### src/rtl/dcache_pkg.sv
// Shared widths, FSM state encoding and address-split helpers for the
// direct-mapped write-through data cache.
package dcache_pkg;

  localparam int DEF_ADDR_W  = 12;
  localparam int DEF_DATA_W  = 32;
  localparam int DEF_INDEX_W = 4;
  localparam int DEF_TAG_W   = DEF_ADDR_W - DEF_INDEX_W;

  typedef enum logic [1:0] {
    IDLE    = 2'd0,
    RD_MISS = 2'd1,
    WR_THRU = 2'd2,
    DONE    = 2'd3
  } state_t;

  function automatic logic [DEF_INDEX_W-1:0] idx_of(input logic [DEF_ADDR_W-1:0] a);
    return a[DEF_INDEX_W-1:0];
  endfunction

  function automatic logic [DEF_TAG_W-1:0] tag_of(input logic [DEF_ADDR_W-1:0] a);
    return a[DEF_ADDR_W-1:DEF_INDEX_W];
  endfunction

endpackage

### src/rtl/dcache_tag_array.sv
// Valid/tag/data line storage: combinational lookup, one synchronous line
// write port, valid bits cleared asynchronously by rst.
module dcache_tag_array import dcache_pkg::*; #(
  parameter int ADDR_W  = DEF_ADDR_W,
  parameter int DATA_W  = DEF_DATA_W,
  parameter int INDEX_W = DEF_INDEX_W
) (
  input  logic                      clk,
  input  logic                      rst,
  input  logic [INDEX_W-1:0]        rd_idx,
  input  logic [ADDR_W-INDEX_W-1:0] rd_tag,
  output logic                      hit,
  output logic [DATA_W-1:0]         rdata,
  input  logic                      wr_en,
  input  logic [INDEX_W-1:0]        wr_idx,
  input  logic [ADDR_W-INDEX_W-1:0] wr_tag,
  input  logic [DATA_W-1:0]         wr_data
);

  localparam int LINES = 2 ** INDEX_W;

  logic [LINES-1:0]          valid;
  logic [ADDR_W-INDEX_W-1:0] tag_mem  [LINES];
  logic [DATA_W-1:0]         data_mem [LINES];

  always_ff @(posedge clk or posedge rst) begin
    if (rst) begin
      valid <= '0;
    end else if (wr_en) begin
      valid[wr_idx] <= 1'b1;
    end
  end

  // Tag/data need no reset: a line is only trusted once its valid bit is set.
  always_ff @(posedge clk) begin
    if (wr_en) begin
      tag_mem[wr_idx]  <= wr_tag;
      data_mem[wr_idx] <= wr_data;
    end
  end

  assign hit   = valid[rd_idx] && (tag_mem[rd_idx] == rd_tag);
  assign rdata = data_mem[rd_idx];

endmodule

### src/rtl/dcache_dm_wt.sv
// Direct-mapped, write-through, no-write-allocate data cache for the MIPS
// Memory stage. Optional hit/miss counters under DCACHE_STATS_EN.
//   state   | meaning
//   IDLE    | waiting for a strobe; lookup on the live address
//   RD_MISS | refill request outstanding to backing memory
//   WR_THRU | write-through request outstanding to backing memory
//   DONE    | request finished; wait for both strobes to go high
module dcache_dm_wt import dcache_pkg::*; #(
  parameter int ADDR_W  = DEF_ADDR_W,
  parameter int DATA_W  = DEF_DATA_W,
  parameter int INDEX_W = DEF_INDEX_W
) (
  input  logic              clk,
  input  logic              rst,
  input  logic [ADDR_W-1:0] address,
  input  logic [DATA_W-1:0] data,
  input  logic              r_en,
  input  logic              w_en,
  output logic [DATA_W-1:0] saida_cache,
  output logic              stall,
  output logic              mem_req,
  output logic              mem_we,
  output logic [ADDR_W-1:0] mem_addr,
  output logic [DATA_W-1:0] mem_wdata,
  input  logic [DATA_W-1:0] mem_rdata,
  input  logic              mem_ack
`ifdef DCACHE_STATS_EN
  ,
  output logic [15:0]       hit_cnt,
  output logic [15:0]       miss_cnt
`endif
);

  state_t state_q, state_d;

  logic req, is_wr, hit, line_wr;
  logic [DATA_W-1:0] line_rdata, line_wdata;
  logic [ADDR_W-1:0] line_addr;

  assign req   = !r_en || !w_en;
  assign is_wr = !w_en;

  // mem_addr doubles as the latched request address once we leave IDLE.
  assign line_addr  = (state_q == IDLE) ? address : mem_addr;
  assign line_wdata = (state_q == IDLE) ? data : mem_rdata;
  assign line_wr    = ((state_q == IDLE) && req && is_wr && hit) ||
                      ((state_q == RD_MISS) && mem_ack);

  dcache_tag_array #(
    .ADDR_W (ADDR_W),
    .DATA_W (DATA_W),
    .INDEX_W(INDEX_W)
  ) u_tags (
    .clk    (clk),
    .rst    (rst),
    .rd_idx (idx_of(address)),
    .rd_tag (tag_of(address)),
    .hit    (hit),
    .rdata  (line_rdata),
    .wr_en  (line_wr),
    .wr_idx (idx_of(line_addr)),
    .wr_tag (tag_of(line_addr)),
    .wr_data(line_wdata)
  );

  always_ff @(posedge clk or posedge rst) begin
    if (rst) state_q <= IDLE;
    else     state_q <= state_d;
  end

  always_comb begin
    state_d = state_q;
    case (state_q)
      IDLE: begin
        if (req) begin
          if (is_wr)    state_d = WR_THRU;
          else if (hit) state_d = DONE;
          else          state_d = RD_MISS;
        end
      end
      RD_MISS: if (mem_ack) state_d = DONE;
      WR_THRU: if (mem_ack) state_d = DONE;
      DONE:    if (r_en && w_en) state_d = IDLE;
      default: state_d = IDLE;
    endcase
  end

  always_ff @(posedge clk or posedge rst) begin
    if (rst) begin
      saida_cache <= '0;
      stall       <= 1'b0;
      mem_req     <= 1'b0;
      mem_we      <= 1'b0;
      mem_addr    <= '0;
      mem_wdata   <= '0;
    end else begin
      case (state_q)
        IDLE: begin
          if (req) begin
            mem_addr  <= address;
            mem_wdata <= data;
            if (is_wr) begin
              stall   <= 1'b1;
              mem_req <= 1'b1;
              mem_we  <= 1'b1;
            end else if (hit) begin
              saida_cache <= line_rdata;
            end else begin
              stall   <= 1'b1;
              mem_req <= 1'b1;
              mem_we  <= 1'b0;
            end
          end
        end
        RD_MISS: begin
          if (mem_ack) begin
            saida_cache <= mem_rdata;
            mem_req     <= 1'b0;
            stall       <= 1'b0;
          end
        end
        WR_THRU: begin
          if (mem_ack) begin
            mem_req <= 1'b0;
            stall   <= 1'b0;
          end
        end
        default: ;
      endcase
    end
  end

`ifdef DCACHE_STATS_EN
  always_ff @(posedge clk or posedge rst) begin
    if (rst) begin
      hit_cnt  <= '0;
      miss_cnt <= '0;
    end else if ((state_q == IDLE) && req && !is_wr) begin
      if (hit) begin
        if (hit_cnt != 16'hFFFF) hit_cnt <= hit_cnt + 16'd1;
      end else begin
        if (miss_cnt != 16'hFFFF) miss_cnt <= miss_cnt + 16'd1;
      end
    end
  end
`endif

endmodule

### config.mk
export PLATFORM = ihp-sg13g2
export DESIGN_NAME = dcache_dm_wt
export DESIGN_NICKNAME = d
export VERILOG_FILES = /design/src/rtl/dcache_pkg.sv /design/src/rtl/dcache_tag_array.sv /design/src/rtl/dcache_dm_wt.sv
export SDC_FILE = /design/constraint.sdc
export NUM_CORES = 1
export LEC_CHECK = 0
export BUFFER_PORTS_ARGS = -buffer_cell sg13g2_buf_2
export CORE_UTILIZATION = 55
export DETAILED_ROUTE_END_ITERATION = 6
export GPL_TIMING_DRIVEN = 0
export MAX_ROUTING_LAYER = Metal4
export PLACE_DENSITY = 0.84
export SLEW_MARGIN = 20
export SYNTH_ARGS = -nofsm -noshare
export SYNTH_HDL_FRONTEND = slang
export SYNTH_HIERARCHICAL = 1
export SYNTH_SLANG_ARGS = --single-unit
### constraint.sdc
create_clock -name clk -period 2.8 [get_ports clk]
set_input_delay 0.14 -clock clk [delete_from_list [all_inputs] [get_ports clk]]
set_output_delay 0.14 -clock clk [all_outputs]
set_load 0.02 [all_outputs]
* Word level (Yosys, flattened, before mapping)
Memory sizes are Yosys's and may differ from the RTL's.
Index checks and enable logic that the tools add are counted.
** Operators by class
- Reduce and logical (&&, ||, !) cells :: 20
- $lt $le $gt $ge :: 3
- Equality and inequality tests :: 12
- Bitwise operators :: 1
- Mux-type cells :: 26
** Operators with widths (count)
- $mux 32 :: 5
- $pmux 32 s2 :: 1
- $or 16x16->16 :: 1
- $mux 12 :: 1
- $ne 2x2->1 const B :: 6
- $lt 4x5->1 const B :: 2
- $mux 1 :: 10
- $mux 2 :: 5
- $eq 8x8->1 :: 1
- $logic_and 1x1->1 :: 7
- $pmux 2 s3 :: 1
- $reduce_and 3->1 :: 2
- $reduce_and 5->1 :: 1
- $bmux 1 s4 :: 1
- $demux 1 s4 :: 1
- $eq 2x2->1 const B :: 2
- $ge 4x1->1 const B :: 1
- $reduce_and 4->1 :: 1
- $reduce_bool 2->1 :: 2
- $ne 3x3->1 const B :: 1
- $eq 2x1->1 const B :: 1
- $logic_not 1->1 :: 2
- $logic_not 2->1 :: 1
- $logic_or 1x1->1 :: 2
- other kinds (4) :: 4
** Storage, ports and cells
- Input bits :: 81
- Register bits after elaboration :: 96
- Memories :: 2
- Memory bits (writable) :: 640
** Memory list
- u_tags.data_mem :: words 16, bits a word 32, rd ports 1, clocked after Yosys merged registers in 0, write ports 1, RTL line dcache_tag_array.sv:24 : logic [DATA_W-1:0] data_mem [LINES];
- u_tags.tag_mem :: words 16, bits a word 8, rd ports 1, clocked after Yosys merged registers in 0, write ports 1, RTL line dcache_tag_array.sv:23 : logic [ADDR_W-INDEX_W-1:0] tag_mem [LINES];

* Depth between registers and ports, before layout
Gate-level depths: netlist (run 1).
- Depth in word-level cells :: 8
- Gate-level depth with buffers :: 17
- Depth with buffers taken out :: 11

* Cells and area by module
The synthesis (run 1) kept the hierarchy.
** By module, submodules not included
- dcache_tag_array :: cells an instance 1809, times used 1, area each 55297.5 µm²
- dcache_dm_wt :: cells an instance 397, times used 1, area each 8030.5 µm²

* Worst setup path after synthesis (run 1)
Ideal clock, no wire load.
- Path kind :: input port to flip-flop
- Start :: input port address[0]
- End :: memory u_tags/data_mem[4][0] (netlist name)
- Arrival :: 1.972 ns
- Library setup time :: 0.122 ns
- Path buffers :: 5
- Setup slack :: 0.706 ns
- Stages on the path :: 16
- Required time :: 2.678 ns
- Cell sequence :: buf_16 buf_16 mux4_1 xor2_1 mux4_1 nor4_2 and4_1 a21oi_1 nor2_1 buf_2 nor2b_1 nand2_1 nor3_1 buf_4 buf_8 mux2_1
** On the way
- Word-level cells in the longest chain between the ends :: 7
** RTL lines
- start: declaration :: RTL line dcache_dm_wt.sv:15 : input logic [ADDR_W-1:0] address,
- $mem_v2 16x8 or $bmux 1 s4 (tied branches)
- $eq 8x8->1 or $mux 1 (tied branches) :: RTL line dcache_tag_array.sv:42 : assign hit = valid[rd_idx] && (tag_mem[rd_idx] == rd_tag);
- $logic_and 1x1->1 * :: RTL line dcache_tag_array.sv:42
- net hit :: RTL line dcache_dm_wt.sv:36 : logic req, is_wr, hit, line_wr;
- $logic_and 1x1->1 * :: RTL line dcache_dm_wt.sv:46 : assign line_wr = ((state_q == IDLE) && req && is_wr && hit) ||
- $logic_or 1x1->1 * :: RTL line dcache_dm_wt.sv:46
- net line_wr :: RTL line dcache_dm_wt.sv:36
- $mux 1 * :: RTL line dcache_tag_array.sv:36 : if (wr_en) begin
- $mux 1 (not written as such) * :: RTL line dcache_tag_array.sv:38 : data_mem[wr_idx] <= wr_data;
- end: declaration :: RTL line dcache_tag_array.sv:24
The timed path passes the listed nets; every way through them passes the cells marked *. The select of a mux whose other input is x is not followed.

* Worst setup path after layout (run 1)
- Start :: input port address[0]
- End :: memory u_tags/tag_mem[8][6] (netlist name)
** On the way
- Word-level cells in the longest chain between the ends :: 7
** RTL lines
- $mem_v2 16x8 or $bmux 1 s4 (tied branches)
- $eq 8x8->1 or $mux 1 (tied branches) :: RTL line dcache_tag_array.sv:42
- $logic_and 1x1->1 * :: RTL line dcache_tag_array.sv:42
- net hit :: RTL line dcache_dm_wt.sv:36
- $logic_and 1x1->1 * :: RTL line dcache_dm_wt.sv:46
- $logic_or 1x1->1 * :: RTL line dcache_dm_wt.sv:46
- net line_wr :: RTL line dcache_dm_wt.sv:36
- $mux 1 * :: RTL line dcache_tag_array.sv:36
- $mux 1 (not written as such) * :: RTL line dcache_tag_array.sv:37 : tag_mem[wr_idx] <= wr_tag;
- end: declaration :: RTL line dcache_tag_array.sv:23
Marks and branches as above.

==> flow_summary.yaml, run 1 <==
yosys:
  syn_area_mm2: 0.06333
  synthMuxAreaShare_pct: 34.21
  synth-simple-area-share_pct: 2.458
  synthXorXnorAreaFrac_pct: 0.1834
  netlist_instances: 2206
  synth_comb_area_leader: "multiplexers"
  synth_compound_area_share_pct: 0.9254
  ys_types: 29
  yosysWarnings: 4
  syn_avg_cell_area_um2: 28.71
  ys_seq_elements: 736
  ys.flop_type: "dfrbpq_1"
  yosysSeqAreaShare_pct: 56.93
finish:
  drive_above_1_share_pct: 15.47
  nets: 3440
  area_delta_synth_final_pct: 22.00
  antennaDiodeCount: 0
  final_core_util_pct: 67.77
cts:
  worstSkewPairLatency_ps: 360
  cts_made_buffers: 109
  cts_tree: "done"
  clock_sinks: 736
  clockRootBuffer: "buf_16"
  clk_path_buf_depth: 3
  cts-htree-levels: 4
  clk_pin_slew_ps: 20
hold_path:
  hold_path.class: "input port to flop"
global_routing:
  grt_pass1_wl_um: 207800
  grt_pass1_vias: 23650
  grt-ovfl-total: 0
  grt_max_degree: 17
  grt_use_total_pct: 18.32
  antenna_found_initial: 1
pwr:
  clock_power_share_pct: 23.1
  power.net_switching_mw: 8.050
  sequentialPowerShare_pct: 56.8
  p_total_mw: 38.73
  power_density_mw_per_mm2: 501.3
  cell_internal_pwr_mw: 30.67
  p_sw_share_pct: 20.79
  irDropWorstVdd_v: 0.004605
  power_frac_comb_pct: 20.0
  p_leak_nw: 2953
drt:
  wire_per_inst_um: 43.31
  drt_iter0_drc: 1463
  antenna_left: 0
  vias: 22190
  vias_per_cell: 6.601
  dr.pass1.iters: 4
  wirelength_um: 145600
  drc: 0
placed_design:
  hpwl_um: 110700
  io_buffers: 158
  place.gp.congestion: 0.6046
timing:
  setup_viol: 0
  skew_ps: 25.08
  fmax_mhz: 366.5
  min_period_over_period_pct: 97.44
  drv_fanout: 1
  maxSlewHeadroom_pct: 76.37
  timing.hold.ws_ps: 66.49
  drv_slew: 0
  finalCriticalPeriod_ps: 2728
  rsz0062_at_grt: "yes"
  hold_violations: 0
  worst_slew_pin_slew_ps: 592.5
floorplan:
  core_mm2: 0.1140
  taps: 0
  io_pins: 160
  design.die.area_mm2: 0.1401
  num_rows: 89
  dieWidth_um: 374.3
  start_util_pct: 55.55
  die_height_um: 374.3
worst_setup_path:
  crit_type: "input port to flop"
  critPathLaunchType: "input port"
  cp.required_ps: 3030
  worstPathMaxFanout: 8
  setup.worst_path.end_class: "flop"
  arrival_ps: 2960
  r2r_slack_ps: 150
outcome:
  failed_checks: "max-fanout violations"
  status: "finished, violations left"
job:
  drv_cap: 0
-- stage by stage --
| stage | cell area (µm²) | TNS (ps) | cells | worst slack, ps |
|---|---|---|---|---|
| finish | 77260 | 0 | 3361 | 71.75 |
| global route | 77260 | -273.6 | 3361 | -43.72 |
| CTS | 76900 | 0 | 3359 | 14.41 |
| detailed placement | 70830 | -703050 | 3200 | -1295 |
| global placement | 69400 | -15810 | 3003 | -92.19 |
| floorplan | 67970 | 0 | 2845 | 705.9 |
-- Yosys cell counts, types with 3 or more instances --
master	number	share of area (%)
buf_4	54	1.2
a21oi_1	5	0.072
nor3_1	14	0.20
or2_1	18	0.26
nand3_1	5	0.072
nor4_1	5	0.086
buf_2	46	0.66
nand2b_1	7	0.10
inv_1	6	0.052
mux4_1	200	12
xor2_1	8	0.18
a221oi_1	33	0.76
nor2b_1	40	0.57
buf_8	56	2.1
dfrbpq_1	736	57
nor2_1	76	0.87
and4_1	3	0.069
buf_1	96	1.1
mux2_1	774	22
nand2_1	8	0.092
o21ai_1	4	0.057
-- cells in the final DEF, fill, tap and decap left out --
master,netlist,final
a21o_1,2,2
a21oi_1,5,5
a221oi_1,33,33
and2_1,2,2
and3_1,2,2
and4_1,3,2
and4_2,0,1
buf_1,96,216
buf_16,2,115
buf_2,46,226
buf_4,54,107
buf_8,56,61
dfrbpq_1,736,736
dlygate4sd3_1,0,45
inv_1,6,6
mux2_1,774,774
mux4_1,200,200
nand2_1,8,7
nand2_2,1,2
nand2b_1,7,7
nand3_1,5,5
nor2_1,76,73
nor2_2,1,4
nor2b_1,40,40
nor3_1,14,12
nor3_2,0,2
nor4_1,5,4
nor4_2,1,2
o21ai_1,4,4
or2_1,18,18
tiehi,1,640
xor2_1,8,8
-- registers in the layout (all words and copies together), names as in the netlist --
name and count:
u_tags/valid 16, mem_req 1, mem_wdata 32, state_q 2, u_tags/data_mem 512, u_tags/tag_mem 128
mem_addr 12, saida_cache 32, mem_we 1
-- worst paths after layout --
path,from,to,depth (start not counted)
setup / recovery,address[0],u_tags/tag_mem[8][6],18
hold / removal,mem_ack,mem_req,4
max in group asynchronous,rst,mem_wdata[13],8
hold reg to reg,u_tags/valid[1],u_tags/valid[1],1
min in group asynchronous,rst,u_tags/valid[1],3
setup reg to reg,u_tags/tag_mem[15][3],u_tags/tag_mem[8][6],14
-- power groups by stage --
stage | registers [mW] | clock network, mW | logic (mW)
6_report | 22.0 | 8.95 | 7.76
5_1_grt | 22.3 | 9.28 | 8.27
2_1_floorplan | 21.7 | 0 | 5.18
3_5_place_dp | 22.1 | 0 | 7.51
4_1_cts | 22.0 | 8.92 | 7.66
3_3_place_gp | 21.8 | 0 | 7.00
-- area by class of cell --
class | count | area [µm²]
Multi-Input combinational cell | 1209 | 23960
Timing Repair Buffer | 403 | 4055
Fill cell | 4590 | 36750
Buffer | 254 | 3380
Clock buffer | 113 | 5126
Tie cell | 640 | 4645
Sequential cell | 736 | 36060
Inverter | 6 | 32.66
-- routing by layer --
layer   GRT usage, %  routed length (µm)  vias to the layer above
Metal3         20.78               61900                      676
Metal4        0.4530                5864                        0
Metal1             -                   -                    10630
Metal5             -                   0                        -
Metal2         33.12               77800                    10890
-- worst max-delay path, cell delays in order --
cell and delay (ps):
buf_2 90, buf_16 90, buf_16 70, buf_4 160, mux4_1 260, xor2_1 110
mux4_1 240, nor4_2 150, and4_2 280, a21oi_1 110, nor2_2 150, buf_8 120
nand2b_1 110, nor3_1 120, buf_2 190, buf_8 120, buf_2 220, mux2_1 220
-- what timing repair did --
action,4_1_cts,5_1_grt
endpoints found under the setup margin,680,456
endpoints found under the hold margin,45,0
setup buffers,1,2
hold buffers,45,0
resized for setup,84,66
-- cells by family (layout without fill, tap and decap cells) --
family | after synthesis | after routing
AO/OA/AOI/OAI | 44 | 44
other | 1 | 640
multiplexers | 974 | 974
buffers and inverters | 260 | 776
AND/OR/NAND/NOR | 183 | 183
flip-flops | 736 | 736
XOR/XNOR | 8 | 8
Note: power is estimated with default switching activity, not from simulation.
==> run 2, diff against run 1 <==
--- a/config.mk
+++ b/config.mk
@@ -11,6 +11,7 @@
 export GPL_TIMING_DRIVEN = 0
 export MAX_ROUTING_LAYER = Metal4
 export PLACE_DENSITY = 0.84
+export SETUP_SLACK_MARGIN = 0.4
 export SLEW_MARGIN = 20
 export SYNTH_ARGS = -nofsm -noshare
 export SYNTH_HDL_FRONTEND = slang
==> flow_summary.yaml, run 2 (same netlist as run 1, synthesis figures left out) <==
pwr:
  sequentialPowerShare_pct: 55.6
  cell_internal_pwr_mw: 31.04
  p_leak_nw: 2831
  p_total_mw: 40.33
  clock_power_share_pct: 22.8
  power_density_mw_per_mm2: 477.9
  irDropWorstVdd_v: 0.005156
  p_sw_share_pct: 23.02
  power.net_switching_mw: 9.281
  power_frac_comb_pct: 21.6
finish:
  final_cell_mix: "770 x mux2_1, 730 x dfrbpq_1, 640 x tiehi"
  drive_above_1_share_pct: 18.43
  layout_commonest_cell: "mux2_1"
  nets: 3557
  final_core_util_pct: 74.01
  top_regs: "u_tags/data_mem: 512 flops, u_tags/tag_mem: 128 flops"
  area_delta_synth_final_pct: 33.24
  antennaDiodeCount: 0
  largest_reg_flops: 512
  fill_cells: 3668
  largest_register: "u_tags/data_mem"
global_routing:
  grt_use_total_pct: 19.74
  grt_pass1_vias: 24210
  grt_max_degree: 17
  grt_pass1_wl_um: 221100
  grtUsagemetal2_pct: 36.18
  gr-usage-metal4_pct: 1.467
  antenna_found_initial: 1
  busiest_layer: "Metal2"
  grt-ovfl-total: 0
  grtUsagemetal3_pct: 21.21
placed_design:
  post-place-ws_ps: -1295
  place.gp.congestion: 0.6046
  hpwl_um: 110700
  io_buffers: 158
timing:
  setup_viol: 0
  skew_ps: 29.87
  finalCriticalPeriod_ps: 2673
  maxSlewHeadroom_pct: 73.62
  drv_fanout: 1
  timing.hold.ws_ps: 53.02
  fmax_mhz: 374.1
  min_period_over_period_pct: 95.46
  drv_slew: 0
  rsz0062_at_grt: "yes"
  worst_slew_pin_slew_ps: 661.4
  hold_violations: 0
  layout_setup_ws_ps: 127.1
drt:
  wire_per_inst_um: 52.44
  wirelength_um: 182400
  vias: 25540
  dr.pass1.iters: 6
  antenna_left: 0
  drc: 0
  drt_iter0_drc: 2661
  vias_per_cell: 7.344
cts:
  clk_pin_slew_ps: 30
  clk_path_buf_depth: 3
  clock_sinks: 736
  worstSkewPairLatency_ps: 370
  clockRootBuffer: "buf_16"
  cts-htree-levels: 4
  cts_made_buffers: 109
  cts_tree: "done"
worst_setup_path:
  arrival_ps: 2880
  crit_type: "input port to flop"
  worstPathMaxFanout: 8
  critPathLaunchType: "input port"
  setup.worst_path.end_class: "flop"
  cp.required_ps: 3010
floorplan:
  core_mm2: 0.1140
  taps: 0
  dieWidth_um: 374.3
  io_pins: 160
  start_util_pct: 55.55
  design.die.area_mm2: 0.1401
  num_rows: 89
  die_height_um: 374.3
job:
  drv_cap: 0
hold_path:
  hold_path.class: "input port to flop"
outcome:
  failed_checks: "max-fanout violations"
  status: "finished, violations left"
run 2: area by class of cell:
class	count	area [µm²]	area share, %
Timing Repair Buffer	520	9406	11.15
Tie cell	640	4645	5.505
Sequential cell	736	36070	42.74
Multi-Input combinational cell	1209	24060	28.51
Inverter	6	32.66	0.03870
Buffer	254	5049	5.984
Clock buffer	113	5126	6.074
run 2: stage by stage:
| step | instances | TNS (ps) | cell area [µm²] |
|---|---|---|---|
| 2_1_floorplan | 2845 | 0 | 67970 |
| 3_3_place_gp | 3003 | -15810 | 69400 |
| 3_5_place_dp | 3200 | -703050 | 70830 |
| 4_1_cts | 3402 | 0 | 79900 |
| 5_1_grt | 3478 | 0 | 84380 |
| 6_report | 3478 | 0 | 84380 |
run 2: routing by layer:
metal | wire [µm] | share of wire, %
Metal2 | 92540 | 51
Metal3 | 70380 | 39
Metal4 | 19470 | 11
Metal5 | 0 | 0
run 2: path summary, 6_finish.rpt:
path | start | end | slack (ps) | cells after the start
min in group asynchronous | rst | u_tags/valid[1] | 280 | 3
hold / removal | mem_ack | mem_req | 50 | 4
setup / recovery | address[1] | u_tags/data_mem[4][29] | 130 | 19
setup reg to reg | u_tags/tag_mem[13][5] | u_tags/data_mem[4][29] | 190 | 15
max in group asynchronous | rst | mem_wdata[13] | 1160 | 8
hold reg to reg | u_tags/valid[6] | u_tags/valid[6] | 310 | 1
run 2: repair_timing:
item,4_1_cts,5_1_grt
setup buffers,44,76
endpoints found under the setup margin,688,672
resized for setup,333,214
pin swaps,8,18
cloned,0,0
hold endpoints to repair,45,0
hold buffers,45,0
run 2: critical path, stage by stage:
cell,delay [ps]
buf_2,70
buf_2,100
buf_8,90
buf_4,150
mux4_1,270
mux4_1,240
xor2_1,140
nor2_1,90
and4_2,280
a21oi_2,90
nor2_2,150
buf_8,130
nor2b_2,140
nand2_2,120
nor3_2,160
buf_8,150
buf_16,80
buf_16,80
mux2_1,180
run 2: power by group through the flow:
stage / combinational (mW) / clock (mW) / sequential (mW)
after floorplan: 5.18 / 0 / 21.7
after global placement: 7.00 / 0 / 21.8
after detailed placement: 7.51 / 0 / 22.1
after CTS: 7.90 / 8.92 / 22.0
after global routing: 9.12 / 9.48 / 22.6
final: 8.71 / 9.20 / 22.4
==> run 3, diff against run 2 <==
--- a/config.mk
+++ b/config.mk
@@ -8,6 +8,7 @@
 export BUFFER_PORTS_ARGS = -buffer_cell sg13g2_buf_2
 export CORE_UTILIZATION = 55
 export DETAILED_ROUTE_END_ITERATION = 6
+export GPL_ROUTABILITY_DRIVEN = 0
 export GPL_TIMING_DRIVEN = 0
 export MAX_ROUTING_LAYER = Metal4
 export PLACE_DENSITY = 0.84
==> constraint.sdc (replaced) <==
create_clock -name clk -period 3.2 [get_ports clk]
set_input_delay 0.16 -clock clk [delete_from_list [all_inputs] [get_ports clk]]
set_output_delay 0.16 -clock clk [all_outputs]
set_load 0.1 [all_outputs]
==> flow_summary.yaml, run 3 (same netlist as run 1, synthesis figures left out) <==
cts:
  clockRootBuffer: "buf_16"
  worstSkewPairLatency_ps: 360
  cts_made_buffers: 109
  clk_pin_slew_ps: 20
  cts-htree-levels: 4
  clk_path_buf_depth: 3
  clock_sinks: 736
  cts_tree: "done"
worst_setup_path:
  path_cells: "buf_2 > buf_2 > buf_8 > buf_2 > mux4_1 > mux4_1 > xor2_1 > nor2_1 > and4_2 > a21oi_1 > nor2_2 > buf_8 > nand3_1 > nor3_1 > buf_2 > buf_4 > buf_2 > mux2_1"
  critPathLaunchType: "input port"
  cp.required_ps: 3430
  critical_path_buf_inv_count: 8
  r2r-end: "u_tags/tag_mem[5][1]"
  r2r_slack_ps: 540
  cp_common_cell: "buf_2"
  cpMaxStageDelayCell: "mux4_1"
  arrival_ps: 2990
  crit_family: "buffers and inverters"
  critPathMaxStageDelay_ps: 280
  setup.worst_path.end_class: "flop"
  crit_type: "input port to flop"
  worstPathMaxFanout: 8
  reg2regPathDepth: 14
  r2r-start: "u_tags/tag_mem[15][3]"
timing:
  setup_viol: 0
  drv_slew: 0
  hold_violations: 0
  finalCriticalPeriod_ps: 2765
  drv_fanout: 1
  worst_slew_pin_slew_ps: 582.4
  skew_ps: 23.39
  fmax_mhz: 361.7
  min_period_over_period_pct: 86.39
  rsz0062_at_grt: "yes"
  layout_setup_ws_ps: 435.5
  maxSlewHeadroom_pct: 76.77
drt:
  vias_per_cell: 6.598
  drc: 0
  wire_per_inst_um: 43.27
  wirelength_um: 145500
  vias: 22180
  drt_iter0_drc: 1389
  antenna_left: 0
  dr.pass1.iters: 4
floorplan:
  num_rows: 89
  io_pins: 160
  die_height_um: 374.3
  dieWidth_um: 374.3
  core_mm2: 0.1140
  start_util_pct: 55.55
  taps: 0
  design.die.area_mm2: 0.1401
hold_path:
  holdCritStartpoint: "mem_ack"
  hold_path.class: "input port to flop"
  min_delay_worst_endpoint: "mem_req"
  hold_depth: 4
pwr:
  irDropWorstVdd_v: 0.004649
  p_leak_nw: 2952
  power_density_mw_per_mm2: 456.5
  p_total_mw: 35.30
finish:
  fill_cells: 4577
  largest_register: "u_tags/data_mem"
  drive_above_1_share_pct: 15.44
  area_delta_synth_final_pct: 22.12
  top_regs: "u_tags/data_mem: 512 flops, u_tags/tag_mem: 128 flops"
  layout_commonest_cell: "mux2_1"
  final_cell_mix: "774 x mux2_1, 736 x dfrbpq_1, 640 x tiehi"
  largest_reg_flops: 512
  final_area_mm2: 0.07733
  nets: 3441
  antennaDiodeCount: 0
global_routing:
  grt_max_degree: 17
  antenna_found_initial: 1
  grt-ovfl-total: 0
  grt_pass1_wl_um: 207800
  grt_pass1_vias: 23650
  grt_use_total_pct: 18.32
outcome:
  status: "finished, violations left"
  failed_checks: "max-fanout violations"
placed_design:
  io_buffers: 158
  placed_area_mm2: 0.07083
  hpwl_um: 110700
  post-place-ws_ps: -915.4
job:
  drv_cap: 0
run 3: timing repair:
action | in CTS | in global routing
hold buffers | 44 | 1
gates resized for setup | 87 | 75
hold endpoints to repair | 44 | 1
endpoints found under the setup margin | 680 | 474
setup buffers | 1 | 3
run 3: per-stage QoR:
| stage | utilization (%) | hold WS, ps | std cells | setup TNS [ps] |
|---|---|---|---|---|
| global route | 67.83 | 36.90 | 3362 | 0 |
| finish | 67.83 | 87.85 | 3362 | 0 |
| CTS | 67.45 | 4.566 | 3358 | 0 |
| detailed placement | 62.13 | 302.8 | 3200 | -442630 |
| floorplan | - | 284.8 | 2845 | 0 |
| global placement | 60.87 | 294.7 | 3003 | 0 |
run 3: layer usage:
layer | track usage, % | wire length [µm] | part of all wire (%)
Metal5 | - | 0 | 0
Metal4 | 0.4530 | 5667 | 3.9
Metal3 | 20.79 | 61760 | 42
Metal2 | 33.12 | 78070 | 54
run 3: worst max-delay path by stage:
| stage | endpoint | start | depth (start not counted) | slack (ps) |
|---|---|---|---|---|
| 2_1_floorplan | u_tags/data_mem[4][0] | address[0] | 16 | 1090 |
| 3_3_place_gp | u_tags/data_mem[5][26] | address[0] | 16 | 290 |
| 3_5_place_dp | u_tags/tag_mem[12][4] | address[2] | 19 | -920 |
| 4_1_cts | u_tags/data_mem[3][30] | address[1] | 20 | 410 |
| 5_1_grt | u_tags/data_mem[10][19] | address[0] | 19 | 330 |
| 6_report | u_tags/tag_mem[5][1] | address[1] | 18 | 440 |
run 3: final cells by class:
class / instances / area [µm²] / share of cell area [%]
Buffer: 254 / 3386 / 4.378
Clock buffer: 113 / 5126 / 6.628
Inverter: 6 / 32.66 / 0.04223
Multi-Input combinational cell: 1209 / 23960 / 30.98
Sequential cell: 736 / 36060 / 46.62
Tie cell: 640 / 4645 / 6.006
Timing Repair Buffer: 404 / 4128 / 5.338
run 3: worst min-delay path: stages:
cell	delay, ps
buf_2	80
inv_1	40
a21oi_1	50
o21ai_1	60
run 3: power by group:
part / internal [mW] / switching (mW) / total, mW
Sequential: 17.8 / 1.43 / 19.3
Clock: 5.12 / 2.71 / 7.84
Combinational: 3.89 / 4.30 / 8.19
Total: 26.9 / 8.44 / 35.3
